===== src/rtl/instr_fetch_unit.sv =====
// Fetch stage: PC, req/ack instruction fetch, instruction register and decoded field slices.
// Optional IFU_PERF_CNT_EN adds fetch_count / redirect_count performance counters.
module instr_fetch_unit #(
  parameter logic [31:0] RESET_PC = 32'h0000_0000,
  parameter int          ADDR_W   = 32
) (
  input  logic              clk,
  input  logic              rst_n,
  output logic              imem_req,
  output logic [ADDR_W-1:0] imem_addr,
  input  logic              imem_ack,
  input  logic [31:0]       imem_rdata,
  input  logic              stall,
  input  logic              jump,
  input  logic [25:0]       jump_index,
  input  logic              branch_taken,
  input  logic [31:0]       branch_offset,
  output logic              instr_valid,
  output logic [31:0]       instr,
  output logic [5:0]        opcode,
  output logic [4:0]        rs,
  output logic [4:0]        rt,
  output logic [4:0]        rd,
  output logic [4:0]        shamt,
  output logic [5:0]        funct,
  output logic [15:0]       imm,
  output logic [ADDR_W-1:0] pc_out,
  output logic [ADDR_W-1:0] pc_plus4
`ifdef IFU_PERF_CNT_EN
  ,
  output logic [31:0]       fetch_count,
  output logic [31:0]       redirect_count
`endif
);

  typedef enum logic [1:0] {IDLE, REQ, HOLD} state_t;

  state_t            state, state_nxt;
  logic [ADDR_W-1:0] pc, pc_nxt;
  logic              capture, consume;

  assign pc_plus4 = pc + ADDR_W'(4);

  // Moore handshake: req and valid depend only on state, never on inputs
  assign imem_req    = (state == REQ);
  assign imem_addr   = pc;
  assign instr_valid = (state == HOLD);
  assign pc_out      = pc;

  assign capture = (state == REQ) && imem_ack;
  assign consume = (state == HOLD) && !stall;

  always_comb begin
    state_nxt = state;
    unique case (state)
      IDLE:    state_nxt = REQ;
      REQ:     if (imem_ack) state_nxt = HOLD;
      HOLD:    if (!stall) state_nxt = REQ;
      default: state_nxt = IDLE;
    endcase
  end

  // Redirect priority: jump over branch over sequential
  always_comb begin
    pc_nxt = pc_plus4;
    if (jump)
      pc_nxt = {pc_plus4[ADDR_W-1 -: 4], jump_index, 2'b00};
    else if (branch_taken)
      pc_nxt = pc_plus4 + (branch_offset << 2);
  end

  always_ff @(posedge clk or negedge rst_n) begin
    if (!rst_n) begin
      state <= IDLE;
      pc    <= RESET_PC;
      instr <= 32'h0;
    end else begin
      state <= state_nxt;
      if (capture) instr <= imem_rdata;
      if (consume) pc <= pc_nxt;
    end
  end

  assign opcode = instr[31:26];
  assign rs     = instr[25:21];
  assign rt     = instr[20:16];
  assign rd     = instr[15:11];
  assign shamt  = instr[10:6];
  assign funct  = instr[5:0];
  assign imm    = instr[15:0];

`ifdef IFU_PERF_CNT_EN
  always_ff @(posedge clk or negedge rst_n) begin
    if (!rst_n) begin
      fetch_count    <= 32'h0;
      redirect_count <= 32'h0;
    end else begin
      if (capture) fetch_count <= fetch_count + 32'h1;
      if (consume && (jump || branch_taken)) redirect_count <= redirect_count + 32'h1;
    end
  end
`endif

endmodule


===== config.mk =====
export PLATFORM = ihp-sg13g2
export DESIGN_NAME = instr_fetch_unit
export DESIGN_NICKNAME = d
export VERILOG_FILES = /design/src/rtl/instr_fetch_unit.sv
export SDC_FILE = /design/constraint.sdc
export NUM_CORES = 1
export LEC_CHECK = 0
export BUFFER_PORTS_ARGS = -buffer_cell sg13g2_buf_2
export CAP_MARGIN = 25
export CORE_MARGIN = 20
export CORE_UTILIZATION = 44
export DETAILED_ROUTE_END_ITERATION = 6
export PLACE_DENSITY = 0.82
export SYNTH_ARGS = -nofsm -noshare
export SYNTH_HDL_FRONTEND = slang
export SYNTH_SLANG_ARGS = --single-unit

===== constraint.sdc =====
create_clock -name clk -period 3.3 [get_ports clk]
set_input_delay 0.33 -clock clk [delete_from_list [all_inputs] [get_ports clk]]
set_output_delay 0.33 -clock clk [all_outputs]
set_load 0.02 [all_outputs]

===== ihp-sg13g2_excerpts/config.mk =====
# Excerpt of ihp-sg13g2/config.mk
# The design's config.mk overrides what is set with ?=.
export DONT_USE_CELLS += \
sg13g2_lgcp_1 \
sg13g2_sighold \
sg13g2_slgcp_1 \
sg13g2_dfrbp_2
export IO_PLACER_V ?= Metal2
export IO_PLACER_H ?= Metal3
export MIN_ROUTING_LAYER    ?= Metal2
export MAX_ROUTING_LAYER    ?= Metal5

===== ihp-sg13g2_excerpts/tech.lef =====
# Excerpt of ihp-sg13g2/lef/sg13g2_tech.lef
LAYER Metal1
  TYPE ROUTING ;
  DIRECTION HORIZONTAL ;
  PITCH 0.42 ;
  WIDTH 0.16 ;
END Metal1
LAYER Metal2
  TYPE ROUTING ;
  DIRECTION VERTICAL ;
  PITCH 0.48 ;
  WIDTH 0.20 ;
END Metal2
LAYER Metal3
  TYPE ROUTING ;
  DIRECTION HORIZONTAL ;
  PITCH 0.42 ;
  WIDTH 0.20 ;
END Metal3
LAYER Metal4
  TYPE ROUTING ;
  DIRECTION VERTICAL ;
  PITCH 0.48 ;
  WIDTH 0.20 ;
END Metal4
LAYER Metal5
  TYPE ROUTING ;
  DIRECTION HORIZONTAL ;
  PITCH 0.42 ;
  WIDTH 0.20 ;
END Metal5
# Excerpt of ihp-sg13g2/lef/sg13g2_stdcell.lef
SITE CoreSite
  CLASS CORE ;
  SIZE 0.48 BY 3.78 ;
END CoreSite

===== ihp-sg13g2_excerpts/setRC.tcl =====
# Excerpt of ihp-sg13g2/setRC.tcl
# Resistance in kohm and capacitance in pF, per um of wire. Final timing uses extracted values instead.
set_layer_rc -layer Metal2 -resistance 2.53519E-03 -capacitance 1.69121E-04
set_layer_rc -layer Metal3 -resistance 1.54329E-03 -capacitance 1.82832E-04
set_layer_rc -layer Metal4 -resistance 6.31424E-04 -capacitance 1.66454E-04
set_layer_rc -layer Metal5 -resistance 6.84051E-04 -capacitance 8.57431E-05
set_wire_rc -signal -resistance 2.07259E-03 -capacitance 1.73072E-04
set_wire_rc -clock -resistance 2.48603E-03 -capacitance 1.44812E-04

===== ihp-sg13g2_excerpts/cells.lib =====
/* Parts of the Liberty data used for synthesis and timing (excerpt, values as in the source).
   Cells: for some kinds of gate, the type with the most total area after synthesis of run 1. It
   also covers part of the worst setup path after synthesis of run 1. Some of that path's arcs have
   their delay table, with only the index points near the path's slews and loads. Of an arc's
   conditions, only those that set its delay on the path are kept. Everything else is left out. */
/* ihp-sg13g2/lib/sg13g2_stdcell_typ_1p20V_25C.lib */
library (sg13g2_stdcell_typ_1p20V_25C) {
  delay_model : table_lookup;
  capacitive_load_unit (1,pf);
  leakage_power_unit : "1pW";
  time_unit : "1ns";
  voltage_unit : "1V";
  nom_temperature : 25;
  nom_voltage : 1.2;
  operating_conditions (sg13g2_stdcell_typ_1p20V_25C) {
    process : 1;
    temperature : 25;
    voltage : 1.2;
  }
  lu_table_template (TIMING_DELAY_7x7ds1) {
    variable_1 : input_net_transition;
    variable_2 : total_output_net_capacitance;
  }
  cell (sg13g2_a21oi_1) {
    area : 9.072;
    pin (Y) {
      direction : "output";
      function : "!((A1*A2)+B1)";
      timing () {
        related_pin : "B1";
        timing_sense : negative_unate;
        timing_type : combinational;
        when : "(A1 * !A2)";
        cell_fall (TIMING_DELAY_7x7ds1) {
          index_1 ("0.0186, 0.0966, 0.174");
          index_2 ("0.001, 0.0234, 0.039");
          values ( \
            "0.0222611, 0.0743531, 0.10908", \
            "0.0440485, 0.120523, 0.158282", \
            "0.0556424, 0.155019, 0.199287" \
          );
        }
      }
    }
    pin (A1) {
      direction : "input";
      capacitance : 0.00301392;
      rise_capacitance : 0.00298592;
      fall_capacitance : 0.00304192;
    }
    pin (A2) {
      direction : "input";
      capacitance : 0.00304949;
      rise_capacitance : 0.00309582;
      fall_capacitance : 0.00300316;
    }
    pin (B1) {
      direction : "input";
      capacitance : 0.00287829;
      rise_capacitance : 0.0029488;
      fall_capacitance : 0.00280779;
    }
  }
  cell (sg13g2_and2_1) {
    area : 9.072;
    pin (X) {
      direction : "output";
      function : "(A*B)";
      timing () {
        related_pin : "B";
        timing_sense : positive_unate;
        timing_type : combinational;
        cell_rise (TIMING_DELAY_7x7ds1) {
          index_1 ("0.3294, 0.6408");
          index_2 ("0.001, 0.0234");
          values ( \
            "0.153264, 0.226618", \
            "0.194895, 0.275986" \
          );
        }
      }
    }
    pin (A) {
      direction : "input";
      capacitance : 0.00254256;
      rise_capacitance : 0.00254437;
      fall_capacitance : 0.00254074;
    }
    pin (B) {
      direction : "input";
      capacitance : 0.00253612;
      rise_capacitance : 0.0025895;
      fall_capacitance : 0.00248274;
    }
  }
  cell (sg13g2_buf_1) {
    area : 7.2576;
    cell_leakage_power : 110.317;
    pin (X) {
      direction : "output";
      function : "A";
    }
    pin (A) {
      direction : "input";
      capacitance : 0.00226339;
      rise_capacitance : 0.00229273;
      fall_capacitance : 0.00223405;
    }
  }
  cell (sg13g2_buf_2) {
    area : 9.072;
    pin (X) {
      direction : "output";
      function : "A";
      timing () {
        related_pin : "A";
        timing_sense : positive_unate;
        timing_type : combinational;
        cell_fall (TIMING_DELAY_7x7ds1) {
          index_1 ("0.0186, 0.0966");
          index_2 ("0.001, 0.0468");
          values ( \
            "0.0610477, 0.122568", \
            "0.0973287, 0.160149" \
          );
        }
      }
    }
    pin (A) {
      direction : "input";
      capacitance : 0.00261926;
      rise_capacitance : 0.002663;
      fall_capacitance : 0.00257552;
    }
  }
  cell (sg13g2_dfrbpq_1) {
    area : 48.9888;
    cell_leakage_power : 510.516;
    pin (Q) {
      direction : "output";
      function : "IQ";
    }
    pin (CLK) {
      direction : "input";
      capacitance : 0.00276968;
      rise_capacitance : 0.00296935;
      fall_capacitance : 0.00253673;
    }
    pin (D) {
      direction : "input";
      capacitance : 0.00141962;
      rise_capacitance : 0.00140953;
      fall_capacitance : 0.00142972;
    }
    pin (RESET_B) {
      direction : "input";
      capacitance : 0.00508666;
      rise_capacitance : 0.00509659;
      fall_capacitance : 0.00507838;
    }
    ff (IQ,IQN) {
      clear : "RESET_B'";
      clocked_on : "CLK";
      next_state : "D";
    }
  }
  cell (sg13g2_nor4_2) {
    area : 21.7728;
    pin (Y) {
      direction : "output";
      function : "!(A+B+C+D)";
      timing () {
        related_pin : "C";
        timing_sense : negative_unate;
        timing_type : combinational;
        cell_rise (TIMING_DELAY_7x7ds1) {
          index_1 ("0.0186, 0.0966, 0.174");
          index_2 ("0.001, 0.0468, 0.078");
          values ( \
            "0.0914896, 0.366506, 0.550948", \
            "0.115165, 0.392629, 0.577629", \
            "0.13108, 0.416917, 0.602156" \
          );
        }
      }
    }
    pin (A) {
      direction : "input";
      capacitance : 0.00575888;
      rise_capacitance : 0.00569235;
      fall_capacitance : 0.0058254;
    }
    pin (B) {
      direction : "input";
      capacitance : 0.00571716;
      rise_capacitance : 0.00569981;
      fall_capacitance : 0.0057345;
    }
    pin (C) {
      direction : "input";
      capacitance : 0.00567206;
      rise_capacitance : 0.00570015;
      fall_capacitance : 0.00564397;
    }
    pin (D) {
      direction : "input";
      capacitance : 0.00553397;
      rise_capacitance : 0.00571868;
      fall_capacitance : 0.00534926;
    }
  }
  cell (sg13g2_o21ai_1) {
    area : 9.072;
    cell_leakage_power : 126.64;
    pin (Y) {
      direction : "output";
      function : "!((A1+A2)*B1)";
    }
    pin (A1) {
      direction : "input";
      capacitance : 0.00337155;
      rise_capacitance : 0.00346418;
      fall_capacitance : 0.00327892;
    }
    pin (A2) {
      direction : "input";
      capacitance : 0.0033406;
      rise_capacitance : 0.00352754;
      fall_capacitance : 0.00315366;
    }
    pin (B1) {
      direction : "input";
      capacitance : 0.00320963;
      rise_capacitance : 0.00329962;
      fall_capacitance : 0.00311964;
    }
  }
  cell (sg13g2_or4_1) {
    area : 14.5152;
    pin (X) {
      direction : "output";
      function : "(A+B+C+D)";
      timing () {
        related_pin : "A";
        timing_sense : positive_unate;
        timing_type : combinational;
        cell_fall (TIMING_DELAY_7x7ds1) {
          index_1 ("0.0186, 0.0966, 0.174");
          index_2 ("0.001, 0.0234, 0.039");
          values ( \
            "0.186325, 0.273292, 0.314355", \
            "0.21251, 0.299456, 0.341238", \
            "0.231399, 0.318971, 0.360401" \
          );
        }
      }
    }
    pin (A) {
      direction : "input";
      capacitance : 0.00258785;
      rise_capacitance : 0.00260102;
      fall_capacitance : 0.00257468;
    }
    pin (B) {
      direction : "input";
      capacitance : 0.00249715;
      rise_capacitance : 0.00253225;
      fall_capacitance : 0.00246206;
    }
    pin (C) {
      direction : "input";
      capacitance : 0.00246439;
      rise_capacitance : 0.00251537;
      fall_capacitance : 0.00241342;
    }
    pin (D) {
      direction : "input";
      capacitance : 0.00238229;
      rise_capacitance : 0.00248657;
      fall_capacitance : 0.00227801;
    }
  }
}

# Yosys cells after proc, flatten, opt, wreduce, memory -nomap -nowiden
# Index checks and enable logic that the tools add are counted.
totals:
  ff_bits: 66
  wordCells: 19
op_classes:
  addsub: 2
  eq_ne: 4
  muxes: 5
  n_reduce_logical: 5
op_table:
  columns: ["op", "count"]
  rows:
  - ["2-to-1 mux 32 bit", 2]
  - ["adder 32 x 3 -> 32 bit (second input constant)", 1]
  - ["adder 32 bit", 1]
  - ["case mux 2 bit (3 select lines)", 1]
  - ["2-to-1 mux 2 bit", 2]
  - ["equality test 2 x 1 -> 1 bit (second input constant)", 1]
  - ["equality test 2 bit (second input constant)", 1]
  - ["logical AND 1 bit", 2]
  - ["zero test 2 bit", 1]
  - ["inequality test 2 x 1 -> 1 bit (second input constant)", 1]
  - ["inequality test 2 bit (second input constant)", 1]
  - ["AND reduction 2 bit", 1]
  - ["zero test 1 bit", 1]

# Logic depth before layout (Yosys ltp)
# Gate-level depths: netlist of run 1.
depth:
  depth_word: 4
  depth_mapped: 21

# Worst setup path after synthesis of run 1
# OpenSTA, ideal clock, no wires.
synth_path:
  path_kind: "flip-flop to flip-flop"
  from: "reg pc[5] (netlist: imem_addr[5])"
  to: "reg pc[30] (netlist: imem_addr[30])"
  setup_ns: 0.127
  arrival_time_ns: 3.172
  t_required_ns: 3.173
  setup_slack_ns: 0.001
  stages_incl_launch_ff: 22
  n_path_buf: 4
  path_cell_list: "dfrbpq_1 -> buf_8 -> nand4_1 -> buf_2 -> or4_1 -> buf_4 -> nor4_2 -> xnor2_1 -> and2_1 -> buf_8 -> nor4_2 -> or2_1 -> nor4_1 -> nor3_2 -> o21ai_1 -> nand4_1 -> a221oi_1 -> nor4_1 -> or4_1 -> a221oi_1 -> a21oi_1 -> xor2_1"
synth_via:
  elab_chain_len: 4
synth_lines:
  columns: ["item", "line_no", "rtl"]
  rows:
  - ["from (decl)", "39", "logic [ADDR_W-1:0] pc, pc_nxt;"]
  - ["from (signal assigned)", "80", "if (consume) pc <= pc_nxt;"]
  - ["adder 32 x 3 -> 32 bit", "42", "assign pc_plus4 = pc + ADDR_W'(4);"]
  - ["net pc_plus4[20]", "28", "output logic [ADDR_W-1:0] pc_plus4"]
  - ["adder 32 bit", "69", "pc_nxt = pc_plus4 + (branch_offset << 2);"]
  - ["2-to-1 mux 32 bit", "68", "else if (branch_taken)"]
  - ["2-to-1 mux 32 bit", "66", "if (jump)"]
# The timed path passes the listed nets, and every way through them passes these cells.
# A chain may end at the register's enable or synchronous reset.

# Final worst setup path of run 1
layout_path:
  from: "reg pc[13] (netlist: imem_addr[13])"
  to: "reg pc[30] (netlist: imem_addr[30])"
layout_via:
  elab_chain_len: 4
layout_lines:
  columns: ["item", "line_no"]
  rows:
  - ["adder 32 x 3 -> 32 bit (*)", "42"]
  - ["adder 32 bit", "69"]
  - ["2-to-1 mux 32 bit", "68"]
  - ["2-to-1 mux 32 bit (*)", "66"]
# Every way passes the cells marked *; elsewhere a longest branch is shown, timed or not.

# The excerpt's cells in the synthesized netlist of run 1
synth_cell_usage:
  columns: ["lib_cell", "count", "total_area_um2"]
  rows:
  - ["dfrbpq_1", 64, 3135.3]
  - ["buf_1", 138, 1001.5]
  - ["o21ai_1", 104, 943.5]
  - ["a21oi_1", 49, 444.5]
  - ["and2_1", 13, 117.9]
  - ["nor4_2", 4, 87.1]
  - ["buf_2", 6, 54.4]
  - ["or4_1", 3, 43.5]
  - ["other types (26)", 488, 5186.3]
  - ["all cells", 869, 11014.2]

# Worst setup path after synthesis of run 1, arc by arc
# OpenSTA, ideal clock, no wires.
synth_launch:
  path_kind: "flip-flop to flip-flop"
  launch_clk_at_ns: 0.0000
synth_path_arcs:
  columns: ["lib_cell", "pins", "edge_in_out", "in_slew_ns", "fanout", "load_cap_pF", "cell_delay_ns", "t_out_ns"]
  rows:
  - ["dfrbpq_1", "CLK->Q", "rise->rise", 0.0000, 3, 0.0310, 0.2336, 0.2336]
  - ["buf_8", "A->X", "rise->rise", 0.1336, 10, 0.0330, 0.1183, 0.3519]
  - ["nand4_1", "D->Y", "rise->fall", 0.0349, 1, 0.0026, 0.1009, 0.4528]
  - ["buf_2", "A->X", "fall->fall", 0.0846, 5, 0.0198, 0.1175, 0.5703]
  - ["or4_1", "A->X", "fall->fall", 0.0446, 1, 0.0036, 0.2049, 0.7752]
  - ["buf_4", "A->X", "fall->fall", 0.0455, 4, 0.0165, 0.0862, 0.8614]
  - ["nor4_2", "C->Y", "fall->rise", 0.0286, 5, 0.0170, 0.1906, 1.0520]
  - ["xnor2_1", "B->Y", "rise->rise", 0.2058, 6, 0.0383, 0.3516, 1.4035]
  - ["and2_1", "B->X", "rise->rise", 0.3502, 1, 0.0087, 0.1815, 1.5850]
  - ["buf_8", "A->X", "rise->rise", 0.0559, 4, 0.0146, 0.0793, 1.6643]
  - ["nor4_2", "C->Y", "rise->fall", 0.0227, 1, 0.0022, 0.0305, 1.6948]
  - ["or2_1", "B->X", "fall->fall", 0.0711, 3, 0.0087, 0.1299, 1.8247]
  - ["nor4_1", "C->Y", "fall->rise", 0.0451, 1, 0.0057, 0.1618, 1.9865]
  - ["nor3_2", "A->Y", "rise->fall", 0.1589, 8, 0.0253, 0.1170, 2.1035]
  - ["o21ai_1", "B1->Y", "fall->rise", 0.0805, 1, 0.0031, 0.0538, 2.1574]
  - ["nand4_1", "B->Y", "rise->fall", 0.0750, 1, 0.0030, 0.1058, 2.2632]
  - ["a221oi_1", "A2->Y", "fall->rise", 0.1055, 4, 0.0168, 0.2930, 2.5562]
  - ["nor4_1", "C->Y", "rise->fall", 0.2760, 1, 0.0025, 0.0982, 2.6544]
  - ["or4_1", "B->X", "fall->fall", 0.0674, 2, 0.0052, 0.2140, 2.8684]
  - ["a221oi_1", "A2->Y", "fall->rise", 0.0490, 1, 0.0030, 0.1478, 3.0162]
  - ["a21oi_1", "B1->Y", "rise->fall", 0.1076, 1, 0.0050, 0.0601, 3.0764]
  - ["xor2_1", "B->X", "fall->fall", 0.0520, 1, 0.0014, 0.0955, 3.1719]
synth_capture:
  arrival_time_ns: 3.1719
  t_required_ns: 3.1728
  setup_slack_ns: 0.0009

==> run metrics, run 1 <==
status complete, but fails checks; failing checks max-fanout violations; H-tree depth 4; antenna diode count 0; all-layer global routing usage 0.0996; crit path cell chain nand4_1, or4_1, nor4_2, buf_1, xnor2_1, and2_1, nor3_1, or2_1, nor4_2, nor3_2, o21ai_1, nand4_1, a221oi_1, buf_2, nor4_1, or4_1, nand3b_1, a21oi_1, xor2_1; drt drc 0; final cell count without fillers 1115; Slew headroom 0.863; antenna violations before repair 0; number of I/O port buffers 265; clock latency on the worst-skew pair 0.30 ns; Starting Density 0.450; Internal Pwr Total 3510 uW; via count 6611; first-pass GRT wire length 45100 um; max-fanout violation count 1; worst vdd ir 6.38 mV; area added between synthesis and finish 25.3%; share of layout cells above drive strength 1 0.281; Setup Skew 0.0194 ns; Placed Cells 1078; Seq pwr share 0.304; Die H 198 um; # rows 41; Syn Std Cell Area 11000 um2; CP max FO 5; Yosys Warn Count 1; WL/cell 27.5 um; clk root buf buf_8; Core Box Area 24500 um2; Post-Place Setup Slack -0.0412 ns; Critical Path RT 3.46 ns; worst setup margin 0.153 ns; largest net degree at the start of global routing 17; WP data arrival 3.30 ns; logic gate share of total power 0.525; Slew Viols, Final 0; most frequent cells in the layout buf_2 (274), buf_1 (107), o21ai_1 (104), nand2_1 (80); Pwr per Cell Area 426 nW/um2; Psw 2370 uW; Num CTS Buffers 17; Worst Tran Pin Value 0.343 ns; maximum clock rate 318 MHz; Tap Cells 0; die footprint 39300 um2; DP Wirelength 24800 um; DR vias/cell 5.93; max-cap violation count 0; sw frac 0.402; most common cell after layout, fill and taps aside buf_2; synthesized flop and latch total 64; RePlAce Congestion 0.641; crit path kind reg2reg; Post-Place Cell Area 12800 um2; Tmin final 3.15 ns; Final Util 0.564; Setup-failing EPs final 0; die width 198 um; Final Net Count 1213; global route total overflow 0; Pre-Repair DR Iteration Count 4; Synth cell types 34; P_leak 0.759 uW; max incr delay on CP 0.30 ns; deepest clock path buffer count 2; sequential area share after synthesis 0.285; Slowest-stage cell, CP or4_1; Routed WL 30600 um; min-delay worst type in2reg; Setup crit start kind register; Avg Cell Area, Syn 12.7 um2; clock slew at reported path FFs 0.03 ns; Initial DRC Count 395; Final Instance Area 13800 um2; vias in the first global route 6418; Tcrit/Tclk final 0.954; Post-Syn Instances 869; Post-DRT Antenna Nets 0; CTS Sinks 64; CTS tree done; Critical Path Sink Type register; endpoints failing hold 0; io pins 274; Clk pwr share 0.171
[worst max-delay path, delay by kind of cell (launching register included)]
family                    cells  cell delay (ns)
xor gates and xnor gates      2             0.22
AOI/OAI and AO/OA             3             0.34
and+or+nand+nor              12             2.01
DFF                           1             0.21
buffers and inverters         2             0.26
[through the flow]
step                      total power [uW]  hold WS (ns)  TNS, ns
after floorplan                       3870         0.254        0
after detailed placement              4790         0.277  -0.0412
after global placement                4730         0.268        0
after CTS                             5850         0.188        0
final                                 5880         0.200        0
after global routing                  6200         0.159  -0.0694
[kinds of logic after synthesis]
| group | after synthesis | synth area share |
|---|---|---|
| buf+inv | 202 | 0.144 |
| simple gates | 294 | 0.238 |
| flops | 64 | 0.285 |
| other cells | 1 | 0.000659 |
| xor+xnor | 66 | 0.0870 |
| mux | 38 | 0.0626 |
| compound gates | 204 | 0.183 |
[power by group through the flow]
stage	registers (uW)	logic [uW]	clock network, uW
6_report	1790	3090	1010
5_1_grt	1820	3320	1050
4_1_cts	1790	3040	1020
3_5_place_dp	1790	3000	0
3_3_place_gp	1770	2960	0
2_1_floorplan	1940	1930	0
[path summary, 6_finish.rpt]
kind / startpoint / endpoint / slack [ns] / cells after the start
min in group asynchronous: rst_n / instr[15] / 0.23 / 1
hold reg to reg: state[0] / state[0] / 0.28 / 1
setup / recovery: imem_addr[13] / imem_addr[30] / 0.15 / 19
setup reg to reg: imem_addr[13] / imem_addr[30] / 0.15 / 19
max in group asynchronous: rst_n / imem_addr[15] / 2.33 / 4
hold / removal: stall / state[0] / 0.20 / 2
[cell usage after synthesis (all sizes together)]
cell type	number	area, um2
buf	158	1350
o21ai	104	943
nand2	81	591
nor2	67	486
dfrbpq	64	3140
a21oi	50	459
xnor2	50	726
inv	44	240
mux2	38	689
nor3	35	354
a22oi	27	293
nand3	19	172
nor4	16	218
xor2	16	232
a221oi	13	189
and2	13	118
or2	13	118
nand2b	12	109
a21o	10	127
nand4	10	109
nand3b	7	88.9
and3	6	76.2
nor2b	5	45.4
or3	4	50.8
and4	3	43.5
or4	3	43.5
tielo	1	7.26
[timing repair]
action,4_1_cts,5_1_grt
hold buffers,0,0
pin swaps,3,11
setup endpoints to repair,1,12
setup buffers,2,18
gates resized for setup,0,13
[per-layer routing]
metal   wire length (um)  global-route usage  share of wire  vias up
Metal3             14700               0.167           0.48      171
Metal1                 -                   -              -     3404
Metal2             14900               0.239           0.49     3034
Metal4               950                   0          0.031        2
Metal5                41                   0         0.0013        -
[sequential cells by signal (all words and copies together) (netlist names)]
| signal | count |
|---|---|
| instr | 32 |
| imem_addr | 30 |
| state | 2 |
[cell type report]
cell class                 instances  area (um2)
clock buffer                      17         749
fill                            1385       10700
inverter                          44         240
sequential                        64        3140
multi-input combinational        602        6360
timing repair buffer             382        3280
tie                                6        43.5
No activity file was read; power rests on OpenSTA's default activity.
==> inputs of run 2 (changes only) <==
CELL_PAD_IN_SITES_DETAIL_PLACEMENT = 1   (was default)
CELL_PAD_IN_SITES_GLOBAL_PLACEMENT = 2   (was default)
CORE_MARGIN = default   (was 20)
CORE_UTILIZATION = 30   (was 44)
HOLD_SLACK_MARGIN = 0.06   (was default)
PLACE_DENSITY = 0.94   (was 0.82)
==> run 2 against run 1 <==
  * Final cell count grew 1.9%
  * Largest cell class unchanged
  * The run still ends with max-fanout violations unresolved
  * Die area grew 31%
  * Fmax grew 1.9%
  * Count of clock-buffer cells in the layout is the same
==> run metrics, run 2 (same netlist as run 1, synthesis figures left out) <==
most common cell after layout, fill and taps aside buf_2; CP max FO 5 (unchanged); R2R Path End imem_addr[30]; clock latency on the worst-skew pair 0.30 ns (about the same); WL/cell 29.6 um (+7.9%); final cell count without fillers 1136 (+1.9%); P_leak 1.35 uW (+78%); RSZ-0062 raised after global routing true; Core Box Area 36100 um2 (+48%); Metal3 wire len 16500 um (+12%); antenna diode count 0 (unchanged); global route total overflow 0 (unchanged); Tcrit/Tclk final 0.936 (-0.0174); vias in the first global route 6853 (+6.8%); Fillers 2747 (+98%); Worst Tran Pin Value 0.383 ns (+0.0404 ns); Routed Metal2 length 16800 um (+12%); R2R Setup Slk 0.21 ns (+0.06 ns); Pre-Repair DR Iteration Count 4 (unchanged); failing checks max-fanout violations; DR vias/cell 5.82 (-1.8%); endpoints failing hold 0 (unchanged); max-fanout violation count 1 (unchanged); CP startpoint imem_addr[9]; Initial DRC Count 317 (-20%); all-layer global routing usage 0.0829 (-0.0167); worst hold path startpoint stall; FF-to-FF Start imem_addr[9]; Post-Place Setup Slack -0.0944 ns (-0.0531 ns); CTS hold repair buffers 0 (unchanged); number of I/O port buffers 265 (unchanged); Setup crit start kind register; status complete, but fails checks; max-cap violation count 0 (unchanged); Placed Cells 1084 (+0.56%); die footprint 51400 um2 (+31%); number of flip-flops in the largest register 32 (unchanged); crit path kind reg2reg; min-delay worst type in2reg; Setup Skew 0.00445 ns (-0.0150 ns); r2r worst-path depth 22 (+3); Num CTS Buffers 17 (unchanged); crit path to imem_addr[30]; maximum clock rate 324 MHz (+1.9%); Critical Path Sink Type register; Starting Density 0.305 (-0.145); antenna violations before repair 0 (unchanged); Final Net Count 1234 (+1.7%); # rows 50 (+22%); share of layout cells above drive strength 1 0.294 (+0.0133); CTS Sinks 64 (unchanged); Setup-failing EPs final 0 (unchanged); clk root buf buf_8; drt drc 0 (unchanged); H-tree depth 4 (unchanged); Routed WL 33700 um (+9.9%); routed wl Metal4 381 um (-60%); Slew headroom 0.847 (-0.0161); Post-DRT Antenna Nets 0 (unchanged); Die H 227 um (+14%); worst vdd ir 6.32 mV (-0.93%); setup TNS 0 ns (unchanged); io pins 274 (unchanged); deepest clock path buffer count 2 (unchanged); most frequent cells in the layout buf_2 (282), buf_1 (117), o21ai_1 (104), nand2_1 (77), nor2_1 (66); via count 6613 (+0.030%); Pwr per Cell Area 425 nW/um2 (-0.30%); Critical Path RT 3.47 ns (about the same); Final Util 0.389 (-0.175); die width 227 um (+14%); WP data arrival 3.26 ns (-0.04 ns); Reg with most FFs instr; area added between synthesis and finish 27.4%; clock slew at reported path FFs 0.03 ns (about the same); Tmin final 3.09 ns (-0.0575 ns); CTS tree done; largest net degree at the start of global routing 17 (unchanged); first-pass GRT wire length 49200 um (+9.1%); worst setup margin 0.210 ns (+0.0575 ns); Tap Cells 0 (unchanged); Slew Viols, Final 0 (unchanged); RePlAce Congestion 0.562 (-12%); DP Wirelength 27700 um (+12%)
## run 2: worst min path at each step
stage                      endpoint  slack (ns)  depth (start not counted)
after global routing      instr[22]        0.20                          2
after detailed placement   state[0]        0.30                          1
after CTS                 instr[17]        0.21                          2
after global placement     state[0]        0.26                          1
final                      state[0]        0.22                          2
after floorplan            state[0]        0.25                          1
## run 2: power by group
group	internal (uW)	total (uW)	switching [uW]
clock network	724	1010	287
logic	1270	3150	1880
registers	1570	1800	237
total	3560	5970	2410
## run 2: critical path, cell delays in order (launching register included)
cell      delay, ns
dfrbpq_2       0.19
nand4_1        0.17
buf_2          0.14
or4_1          0.27
nor4_2         0.20
buf_2          0.14
buf_1          0.07
nand2_1        0.07
xnor2_1        0.13
buf_2          0.14
nand2_1        0.08
o21ai_1        0.13
nor3_2         0.07
buf_8          0.09
o21ai_1        0.04
nand4_1        0.12
a221oi_1       0.16
buf_2          0.14
nor4_2         0.05
or4_1          0.23
a221oi_1       0.17
a21oi_1        0.07
xor2_1         0.10
## run 2: layer usage
| layer | track usage | part of all wire | vias to the layer above |
|---|---|---|---|
| Metal5 | 0 | 0 | - |
| Metal2 | 0.192 | 0.50 | 3090 |
| Metal4 | 0.000512 | 0.011 | 0 |
| Metal1 | - | - | 3448 |
| Metal3 | 0.144 | 0.49 | 75 |
## run 2: metrics by stage
stage	total power (uW)	hold WS, ns	cell area [um2]
after global placement	4790	0.265	12900
final	5970	0.221	14000
after global routing	6310	0.201	14000
after detailed placement	4850	0.298	12900
after CTS	5910	0.205	13700
after floorplan	3870	0.254	11100
## run 2: timing repair
action	CTS	global route
setup buffers	9	26
gates cloned	0	0
pin swaps	5	23
setup endpoints to repair	4	11
gates resized for setup	0	28
## run 2: final cells by class
cell class / count / area (um2) / share of cell area
Multi-Input combinational cell: 602 / 6380 / 0.454
Timing Repair Buffer: 403 / 3480 / 0.248
Clock buffer: 17 / 749 / 0.0534
Sequential cell: 64 / 3140 / 0.224
Tie cell: 6 / 43.5 / 0.00310
Inverter: 44 / 243 / 0.0173
==> inputs of run 3 (changes only) <==
ABC_AREA = 1   (was default)
CAP_MARGIN = default   (was 25)
CORE_UTILIZATION = 27   (was 30)
PLACE_DENSITY = default   (was 0.94)
PLACE_DENSITY_LB_ADDON = 0.3   (was default)
==> run 3 against run 2 <==
  * The run still ends with max-fanout violations unresolved
  * Core utilization fell by 0.95 points
  * Sequential power barely moved
  * Routed wire length fell by 15%
  * Synthesized area fell by 18%
  * Sequential share of layout area rose by 2.6 points
  * Worst setup slack got worse by 0.19 ns
  * Power fell by 1.5%
  * Critical path type is now reg2out
  * Critical endpoint is now pc_plus4[30]
  * Largest cell class unchanged
  * Largest power group unchanged
==> run metrics, run 3 <==
status complete, but fails checks; failing checks max-fanout violations; Tap Cells 0 (unchanged); WL/cell 27.1 um (-8.6%); share of layout cells above drive strength 1 0.341 (+0.0466); deepest clock path buffer count 2 (unchanged); Post-Syn Instances 750 (-14%); Metal3 wire len 14500 um (-12%); antenna violations before repair 0 (unchanged); largest net degree at the start of global routing 17 (unchanged); worst vdd ir 10.8 mV (+71%); Synth cell types 29 (-15%); clk root buf buf_8; maximum clock rate 305 MHz (-5.8%); CTS tree done; all-layer global routing usage 0.0764 (-0.00653); Critical Path Sink Type output port; setup TNS 0 ns (unchanged); area leader, netlist dfrbpq_1; Die H 218 um (-3.7%); DR vias/cell 5.24 (-10%); Setup-failing EPs final 0 (unchanged); Num CTS Buffers 17 (unchanged); RePlAce Congestion 0.543 (-3.4%); Routed Metal2 length 13800 um (-17%); antenna diode count 0 (unchanged); max-fanout violation count 1 (unchanged); Yosys Warn Count 1 (unchanged); sw frac 0.397 (-0.00720); Tcrit/Tclk final 0.994 (+0.0581); endpoints failing hold 0 (unchanged); area added between synthesis and finish 38.9%; post-synth top area share 0.346 (+0.0613); min-delay worst type in2reg; number of I/O port buffers 265 (unchanged); Worst Tran Pin Value 0.281 ns (-0.102 ns); Slew Viols, Final 0 (unchanged); Setup crit start kind register; most frequent cells in the layout buf_2 (272), nand2_1 (114), buf_1 (112), inv_1 (86); CTS hold repair buffers 0 (unchanged); P_leak 1.26 uW (-6.4%); global route total overflow 0 (unchanged); Clk pwr share 0.176 (+0.006); clock latency on the worst-skew pair 0.29 ns (about the same); drt drc 0 (unchanged); most common cell after layout, fill and taps aside buf_2; RSZ-0062 raised after global routing true; CTS Sinks 64 (unchanged); # rows 48 (-4.0%); Pre-Repair DR Iteration Count 4 (unchanged); count leader, synth nand2_1; Psw 2330 uW (-3.2%); Slew headroom 0.888 (+0.0407); die footprint 47600 um2 (-7.3%); die width 218 um (-3.7%); H-tree depth 4 (unchanged); Setup Skew 0.00601 ns (+0.00156 ns); highest routed layer Metal4; via count 5519 (-17%); io pins 274 (unchanged); number of flip-flops in the largest register 32 (unchanged); Starting Density 0.273 (-0.0319); Pwr per Cell Area 467 nW/um2 (+9.9%); Routed WL 28500 um (-15%); Initial DRC Count 206 (-35%); synthesized flop and latch total 64 (unchanged); DP Wirelength 23800 um (-14%); clock slew at reported path FFs 0.03 ns (about the same); Avg Cell Area, Syn 12.1 um2 (-4.7%); routed wl Metal4 226 um (-41%); top cells by count, synth nand2_1 (137), buf_1 (102), inv_1 (94), dfrbpq_1 (64), o21ai_1 (63); WP data arrival 2.95 ns (-0.31 ns); crit path kind reg2out; max-cap violation count 0 (unchanged); Final Util 0.379 (-0.00947); Seq pwr share 0.308 (+0.006); Most used DFF post-synth dfrbpq_1; Syn Std Cell Area 9060 um2 (-18%); logic gate share of total power 0.516 (-0.012); Post-DRT Antenna Nets 0 (unchanged); top post-synthesis cells by area dfrbpq_1 (35%), nand2_1 (11%), buf_1 (8.2%), mux2_1 (6.4%), o21ai_1 (6.3%); Core Box Area 33200 um2 (-8.1%); Tmin final 3.28 ns (+0.192 ns); sequential area share after synthesis 0.346 (+0.0613); first-pass GRT wire length 41500 um (-16%); Final Net Count 1152 (-6.6%); vias in the first global route 5854 (-15%); Critical Path RT 2.97 ns (-0.50 ns); Internal Pwr Total 3550 uW (-0.27%); CP max FO 4 (-1); Reg with most FFs instr
## run 3: changes by cell type after synthesis, moves of 12 or more
cell and change:
nand3_1 +20, a221oi_1 -12, nand2_1 +57, nor3_1 -24, nand2b_1 +18, nor2_1 -24
a22oi_1 -18, buf_1 -36, inv_1 +50, o21ai_1 -41, nor4_1 -12, xnor2_1 -30
## run 3: what timing repair did
action                     CTS  global route
resized for setup            0            61
pin swaps                    2            32
setup buffers                3            47
setup endpoints to repair    1            14
## run 3: per-stage QoR
step           std cells  worst slack [ns]  power, uW  hold slack (ns)  cell area (um2)
2_1_floorplan        755            0.0275       3640            0.318             9100
3_3_place_gp         990             0.100       4680            0.312            11300
3_5_place_dp         990          -0.00768       4700            0.316            11300
4_1_cts             1010           0.00134       5760            0.206            12000
5_1_grt             1054            -0.380       6240            0.207            12600
6_report            1054            0.0187       5880            0.227            12600
## run 3: kinds of logic after synthesis
family          after synthesis  share of synthesized area
mux                          32                     0.0641
xor+xnor                     28                     0.0448
other cells                   1                   0.000801
flops                        64                      0.346
buf+inv                     200                      0.144
compound gates              127                      0.131
simple gates                298                      0.268
## run 3: power by group through the flow
stage          Clock, uW  Sequential [uW]  Combinational, uW
6_report            1030             1810               3030
5_1_grt             1080             1860               3300
4_1_cts             1050             1810               2900
3_5_place_dp           0             1820               2880
3_3_place_gp           0             1810               2870
2_1_floorplan          0             1960               1680
## run 3: worst paths after layout
path	start	to	slack, ns	depth (start not counted)
setup reg to reg	imem_addr[2]	imem_addr[31]	0.04	30
hold reg to reg	imem_addr[5]	imem_addr[5]	0.33	2
max in group asynchronous	rst_n	imem_addr[15]	2.13	5
setup / recovery	imem_addr[2]	pc_plus4[30]	0.02	24
min in group asynchronous	rst_n	instr[12]	0.25	1
hold / removal	imem_rdata[27]	instr[27]	0.23	2
## run 3: final cells by class
class                      instances  area, um2
sequential                        64       3140
inverter                          94        526
clock buffer                      17        749
multi-input combinational        485       4760
fill                            2545      20600
tie                                6       43.5
timing repair buffer             388       3370
## run 3: worst max-delay path, stage by stage, from the launching register on
cell	delay, ns
dfrbpq_2	0.18
nand3_1	0.14
nor2_2	0.10
nand3_1	0.13
nor2_2	0.11
nand2_2	0.08
nor2_2	0.09
nand4_1	0.15
nand2b_2	0.17
nor2_2	0.08
nand2_2	0.07
nor2_2	0.08
nand2_2	0.06
nor2_2	0.09
nand3_1	0.12
nor2_2	0.10
nand2_2	0.07
nor2_2	0.11
nand4_1	0.16
nor2_2	0.13
nand2_2	0.07
xor2_1	0.14
buf_1	0.12
inv_2	0.04
buf_8	0.08
## run 3: metal layers
layer / up-vias / global-route usage
Metal4: 0 / 0
Metal5: - / 0
Metal3: 24 / 0.141
Metal1: 2974 / -
Metal2: 2521 / 0.166
